**src/rtl/seg_display_sched.sv**
```systemverilog
// ---------------------------------------------------------------------------
// seg_display_sched
//
// Picks which processor value is shown on the 8-digit seven-segment display.
// Each requester posts a value with a valid/ack handshake. The block keeps one
// shadow register per source and remembers which sources have ever been loaded.
// In auto mode it steps through the loaded sources on a dwell timer. In manual
// mode it shows whichever source manual_sel_i points at. freeze_i holds the
// picture and stops the timer, but captures keep landing in the shadows.
//
// Ports
//   clk_i          system clock, rising edge
//   rst_ni         synchronous active-low reset
//   src_valid_i    per-source request, held high until acknowledged
//   src_data_i     source i value at [i*DATA_W +: DATA_W]
//   src_ack_o      one-cycle capture acknowledge per source
//   mode_auto_i    1 = rotate on the dwell timer, 0 = manual select
//   manual_sel_i   source shown while mode_auto_i = 0
//   freeze_i       hold the displayed value and stop the dwell timer
//   disp_data_o    value for the hex decoders (nibble k drives HEXk)
//   disp_src_o     index of the source whose value is in disp_data_o
//   disp_blank_o   bit k = 1 blanks digit k (leading-zero suppression)
//   dwell_tick_o   one-cycle pulse each time the auto rotation advances
// ---------------------------------------------------------------------------
module seg_display_sched #(
   parameter int NUM_SRC      = 4,
   parameter int DATA_W       = 32,
   parameter int DWELL_CYCLES = 50_000_000
) (
   input  logic                         clk_i,
   input  logic                         rst_ni,
   input  logic [NUM_SRC-1:0]           src_valid_i,
   input  logic [NUM_SRC*DATA_W-1:0]    src_data_i,
   output logic [NUM_SRC-1:0]           src_ack_o,
   input  logic                         mode_auto_i,
   input  logic [$clog2(NUM_SRC)-1:0]   manual_sel_i,
   input  logic                         freeze_i,
   output logic [DATA_W-1:0]            disp_data_o,
   output logic [$clog2(NUM_SRC)-1:0]   disp_src_o,
   output logic [7:0]                   disp_blank_o,
   output logic                         dwell_tick_o
);

   localparam int SEL_W = $clog2(NUM_SRC);
   localparam int CNT_W = $clog2(DWELL_CYCLES);
   localparam logic [CNT_W-1:0] CNT_MAX   = CNT_W'(DWELL_CYCLES - 1);
   localparam logic [7:0]       BLANK_RST = 8'hFE;

   typedef enum logic [1:0] {
      IDLE,
      SHOW,
      HOLD
   } state_e;

   state_e               state_q, state_d;
   logic [NUM_SRC-1:0]   ack_q, ack_d;
   logic [NUM_SRC-1:0]   loaded_q, loaded_d;
   logic [DATA_W-1:0]    shadow_q [NUM_SRC];
   logic [DATA_W-1:0]    shadow_d [NUM_SRC];
   logic [SEL_W-1:0]     cur_q, cur_d;
   logic [CNT_W-1:0]     dwell_q, dwell_d;
   logic [DATA_W-1:0]    disp_q, disp_d;
   logic [7:0]           blank_q, blank_d;
   logic                 tick_q, tick_d;

   logic [SEL_W-1:0]     lowestIdx;
   logic [SEL_W-1:0]     nextIdx;
   logic                 foundNext;
   logic                 loadDisp;
   logic [DATA_W-1:0]    showVal;
   logic [7:0]           blankNext;
   logic                 allZero;

   // Capture path. A source is taken whenever it is valid and was not acked
   // in the previous cycle, which gives one capture every second cycle to a
   // requester that keeps valid high. Sources are independent and capture
   // carries on regardless of the display state or freeze.
   always_comb begin
      ack_d    = '0;
      loaded_d = loaded_q;
      for (int i = 0; i < NUM_SRC; i++) begin
         shadow_d[i] = shadow_q[i];
         if (src_valid_i[i] && !ack_q[i]) begin
            shadow_d[i] = src_data_i[i*DATA_W +: DATA_W];
            loaded_d[i] = 1'b1;
            ack_d[i]    = 1'b1;
         end
      end
   end

   // Lowest loaded index, used when leaving IDLE in auto mode and as the
   // wrap-around target of the rotation.
   always_comb begin
      lowestIdx = '0;
      for (int i = NUM_SRC - 1; i >= 0; i--) begin
         if (loaded_q[i]) begin
            lowestIdx = SEL_W'(i);
         end
      end
   end

   // Next loaded index above the current one. When nothing above is loaded
   // the rotation wraps to the lowest loaded index, which is the current one
   // itself when it is the only loaded source.
   always_comb begin
      nextIdx   = lowestIdx;
      foundNext = 1'b0;
      for (int i = 0; i < NUM_SRC; i++) begin
         if (!foundNext && loaded_q[i] && (SEL_W'(i) > cur_q)) begin
            nextIdx   = SEL_W'(i);
            foundNext = 1'b1;
         end
      end
   end

   // Display sequencer. cur_q doubles as disp_src_o so the index and the
   // value it selects are always registered on the same edge. loadDisp marks
   // the cycles in which the display registers take a fresh value.
   always_comb begin
      state_d  = state_q;
      cur_d    = cur_q;
      dwell_d  = dwell_q;
      tick_d   = 1'b0;
      loadDisp = 1'b0;
      case (state_q)
         IDLE: begin
            if (|loaded_q) begin
               state_d  = SHOW;
               cur_d    = mode_auto_i ? lowestIdx : manual_sel_i;
               dwell_d  = '0;
               loadDisp = 1'b1;
            end
         end
         SHOW: begin
            if (freeze_i) begin
               state_d = HOLD;
            end else begin
               loadDisp = 1'b1;
               if (!mode_auto_i) begin
                  // Holding the counter at zero here is what makes a later
                  // switch to auto start a full dwell from the current source.
                  cur_d   = manual_sel_i;
                  dwell_d = '0;
               end else if (dwell_q == CNT_MAX) begin
                  dwell_d = '0;
                  cur_d   = nextIdx;
                  tick_d  = 1'b1;
               end else begin
                  dwell_d = dwell_q + CNT_W'(1);
               end
            end
         end
         HOLD: begin
            if (!freeze_i) begin
               state_d  = SHOW;
               loadDisp = 1'b1;
            end
         end
         default: begin
            state_d = IDLE;
         end
      endcase
   end

   // Value for the source about to be shown. A source that has never been
   // loaded shows zero.
   always_comb begin
      showVal = '0;
      for (int i = 0; i < NUM_SRC; i++) begin
         if ((cur_d == SEL_W'(i)) && loaded_q[i]) begin
            showVal = shadow_q[i];
         end
      end
   end

   // Leading-zero suppression. Digit k blanks only when it and every digit
   // above it are zero; digit 0 is always lit so a zero value still shows "0".
   always_comb begin
      allZero   = 1'b1;
      blankNext = '0;
      for (int k = 7; k >= 1; k--) begin
         allZero      = allZero & (showVal[4*k +: 4] == 4'h0);
         blankNext[k] = allZero;
      end
   end

   assign disp_d  = loadDisp ? showVal   : disp_q;
   assign blank_d = loadDisp ? blankNext : blank_q;

   // State and data registers. Reset drops any capture in flight, so a
   // requester still holding valid is taken on the first cycle after release.
   always_ff @(posedge clk_i) begin
      if (!rst_ni) begin
         state_q  <= IDLE;
         ack_q    <= '0;
         loaded_q <= '0;
         cur_q    <= '0;
         dwell_q  <= '0;
         disp_q   <= '0;
         blank_q  <= BLANK_RST;
         tick_q   <= 1'b0;
         for (int i = 0; i < NUM_SRC; i++) begin
            shadow_q[i] <= '0;
         end
      end else begin
         state_q  <= state_d;
         ack_q    <= ack_d;
         loaded_q <= loaded_d;
         cur_q    <= cur_d;
         dwell_q  <= dwell_d;
         disp_q   <= disp_d;
         blank_q  <= blank_d;
         tick_q   <= tick_d;
         for (int i = 0; i < NUM_SRC; i++) begin
            shadow_q[i] <= shadow_d[i];
         end
      end
   end

   assign src_ack_o    = ack_q;
   assign disp_data_o  = disp_q;
   assign disp_src_o   = cur_q;
   assign disp_blank_o = blank_q;
   assign dwell_tick_o = tick_q;

endmodule
```
**config.mk**
```make
export PLATFORM = ihp-sg13g2
export DESIGN_NAME = seg_display_sched
export DESIGN_NICKNAME = d
export VERILOG_FILES = /design/src/rtl/seg_display_sched.sv
export SDC_FILE = /design/constraint.sdc
export NUM_CORES = 1
export LEC_CHECK = 0
export BUFFER_PORTS_ARGS = -buffer_cell sg13g2_buf_2
export CORE_MARGIN = 20
export CORE_UTILIZATION = 52
export DETAILED_ROUTE_END_ITERATION = 12
export PLACE_DENSITY = 0.89
export SYNTH_ARGS = -nofsm -noshare
export SYNTH_HDL_FRONTEND = slang
export SYNTH_SLANG_ARGS = --single-unit
```
**constraint.sdc**
```tcl
create_clock -name clk_i -period 2.1 [get_ports clk_i]
set_input_delay 0.21 -clock clk_i [delete_from_list [all_inputs] [get_ports clk_i]]
set_output_delay 0.21 -clock clk_i [all_outputs]
set_load 0.05 [all_outputs]
```
==> results.json <==
{
  "status": "finished, violations left",
  "violations": "setup timing",
  "combPwrFrac": 0.155,
  "multi_input_area_um2": 8810,
  "die_h_um": 236,
  "diodes": 0,
  "grt_max_degree": 9,
  "timing.final.crit_share": 1.15,
  "drt_iter0_markers": 884,
  "avgSynthCellArea_um2": 15.6,
  "slowest_stage": "or4_1",
  "placed_area_um2": 24100,
  "gp_congestion": 0.565,
  "worstSkewPairLatency_ns": 0.30,
  "yosys_warnings": 1,
  "fmax_mhz": 415,
  "routed-wl-metal3_mm": 22.5,
  "grt_util_metal4": 0.00426,
  "area_growth_pct": 31.9,
  "final.setup.worst_slack_ns": -0.312,
  "dr.pass1.iters": 5,
  "cp_slowest_stage_delay_ns": 0.27,
  "die_area_um2": 55700,
  "final_cell_area_um2": 26400,
  "p_switching_w": 0.00223,
  "hold_path_depth": 3,
  "netSwitchingFraction": 0.211,
  "regArea_um2": 10100,
  "cp_top_family": "simple AND/OR/NAND/NOR gates",
  "io_pins": 185,
  "worstRegToRegCells": 14,
  "start_util": 0.529,
  "synthesis.area_um2": 20000,
  "fill_cells": 1637,
  "synth_flop_cell": "dfrbpq_1",
  "drv_fanout": 0,
  "cap_violations": 0,
  "wl_metal4_mm": 5.11,
  "grtUsagemetal3": 0.181,
  "cts_max_level": 2,
  "core.rowCount": 51,
  "final_nets": 2008,
  "core-area_um2": 37800,
  "pwr-share-clk": 0.307,
  "tightest_slew_ns": 0.576,
  "ant_nets": 0,
  "p_int_w": 0.00837,
  "grt_pass1_vias": 10652,
  "min-delay-path-class": "primary input to register",
  "metal2_usage": 0.286,
  "drive_gt1_frac": 0.176,
  "dieWidth_um": 236,
  "track_usage": 0.115,
  "cts_tree": "done",
  "synth_top_area_frac": 0.505,
  "synthCells": 1279,
  "drcViolationCount": 0,
  "yosys-top-cells-area": "dfrbpq_1 51%, a21oi_1 9.1%, nand2_1 7.8%",
  "power_frac_seq": 0.538,
  "wl_metal2_mm": 25.6,
  "busiest_layer": "Metal2",
  "drt-total-wl_mm": 53.4,
  "synth_cell_types": 33,
  "io_buffer_count": 183,
  "vias_per_cell": 6.16,
  "p_leak_nw": 913,
  "hpwl_mm": 39.0,
  "cp-start-kind": "register",
  "clock_skew_ns": 0.00743,
  "critPathBufInv": 4,
  "overflow": 0,
  "cts_root_buf": "buf_8",
  "dr_total_vias": 11519,
  "synth_largest_area_cell": "dfrbpq_1",
  "path_cells": "nor2b_2 > nand4_1 > or4_1 > buf_2 > a221oi_1 > nand3_1 > buf_4 > buf_1 > o21ai_1 > nand4_1 > nor4_2 > nand3_1 > buf_4 > o21ai_1",
  "grt_pass1_wl_mm": 74.7,
  "setup_viol": 24,
  "fin_crit_ns": 2.41,
  "cp-end-kind": "register",
  "ys_seq_area_frac": 0.505,
  "hold_viol": 0,
  "layout.cells.non_filler": 1871,
  "cp.depth": 14,
  "clk_pin_slew_ns": 0.03,
  "totalPowerFinal_w": 0.0106,
  "relSlewSlack": 0.770,
  "powerDensity_nw_per_um2": 403,
  "cp.arrival_ns": 2.58,
  "postCtsHoldBufs": 0,
  "synth_seq_cells": 206,
  "worst-setup-path-type": "register to register",
  "hold_ws_ns": 0.0830,
  "dpl.cell_count": 1807,
  "tap_cells": 0,
  "clk_path_buf_depth": 3,
  "wl_per_cell_um": 28.5,
  "cts_buffers": 31,
  "worstPathMaxFanout": 7,
  "crit_required_ns": 2.27,
  "vdd_ir_drop_max_uv": 11600,
  "rsz0062_at_grt": "yes",
  "cts.sinks": 206,
  "drv_slew": 0,
  "antenna_found_initial": 0
}
## final timing paths
check	start	to	slack [ns]
setup / recovery	dwell_q[17]	disp_blank_o[1]	-0.31
hold / removal	src_data_i[49]	shadow_q[1][17]	0.08
hold reg to reg	disp_data_o[4]	disp_data_o[4]	0.30
setup reg to reg	dwell_q[17]	disp_blank_o[1]	-0.31
## power by group through the flow
| stage | clock [W] | sequential (W) | combinational, W |
|---|---|---|---|
| floorplan | 0 | 0.00584 | 0.000789 |
| global placement | 0 | 0.00574 | 0.00137 |
| detailed placement | 0 | 0.00575 | 0.00141 |
| CTS | 0.00326 | 0.00570 | 0.00146 |
| global route | 0.00340 | 0.00572 | 0.00176 |
| finish | 0.00325 | 0.00571 | 0.00165 |
## worst register-to-register path, stage delays in order, from the launching register on
cell	delay (ns)
dfrbpq_2	0.19
nor2b_2	0.11
nand4_1	0.16
or4_1	0.27
buf_2	0.10
a221oi_1	0.24
nand3_1	0.18
buf_4	0.14
buf_1	0.09
o21ai_1	0.08
nand4_1	0.23
nor4_2	0.18
nand3_1	0.12
buf_4	0.12
o21ai_1	0.08
## flip-flops by register name (all words and copies together) (netlist names)
name and flops:
src_ack_o 4, dwell_tick_o 1, dwell_q 26, disp_data_o 32, disp_src_o 2, loaded_q 4, shadow_q 128, state_q 2
disp_blank_o 7
## through the flow
step | worst slack, ns | TNS [ns] | util
2_1_floorplan | 0.00247 | 0 | -
6_report | -0.312 | -3.33 | 0.698
3_3_place_gp | -0.0831 | -0.360 | 0.639
3_5_place_dp | -0.232 | -1.94 | 0.639
4_1_cts | -0.178 | -0.982 | 0.681
5_1_grt | -0.459 | -6.93 | 0.698
## placed cells by master, fill, tap and decap left out, types with 16 or more instances in the layout
master      n
tiehi     206
mux2_1     16
nand2_1   208
and3_1     25
and4_1     21
buf_16     31
nand4_1    33
dfrbpq_1  203
and2_1     29
buf_2     216
a22oi_1    20
o21ai_1    61
buf_1     225
inv_1      25
buf_8      31
nand3_1    34
nand2b_1  132
a21oi_1   188
nor2_1     45
## cell usage after synthesis (8+ instances only)
master,count
buf_2,16
nor2_1,47
and2_1,32
inv_1,25
nor3_1,14
nor2b_1,17
o21ai_1,61
buf_1,89
and3_1,27
a22oi_1,20
dfrbpq_1,206
a21oi_1,201
mux2_1,16
xor2_1,9
buf_4,8
buf_8,8
nand2b_1,132
and4_1,21
nand4_1,33
a21o_1,11
nand3_1,34
nand2_1,215
## cell families (layout without fill, tap and decap cells)
logic type | Yosys count | in the layout | synth area share
flip-flops | 206 | 206 | 0.505
multiplexers | 16 | 16 | 0.0145
AO/OA/AOI/OAI | 300 | 300 | 0.142
buffers and inverters | 147 | 534 | 0.0639
XOR/XNOR | 16 | 16 | 0.0116
other | 2 | 207 | 0.000727
AND/OR/NAND/NOR | 592 | 592 | 0.262
## area by class of cell
type	count	share of cell area
Clock buffer	33	0.0527
Clock inverter	1	0.000275
Inverter	25	0.00516
Multi-Input combinational cell	924	0.334
Sequential cell	206	0.383
Tie cell	207	0.0570
Timing Repair Buffer	475	0.168
## timing repair
action,4_1_cts,5_1_grt
setup buffers,10,28
hold endpoints to repair,0,0
resized for setup,22,77
pin swaps,17,56
endpoints found under the setup margin,19,41
## routing by layer
layer | part of all wire | vias up
Metal2 | 0.48 | 5245
Metal1 | - | 5475
Metal3 | 0.42 | 777
Metal5 | 0.0036 | -
Metal4 | 0.096 | 22
(Power assumes the default switching activity.)
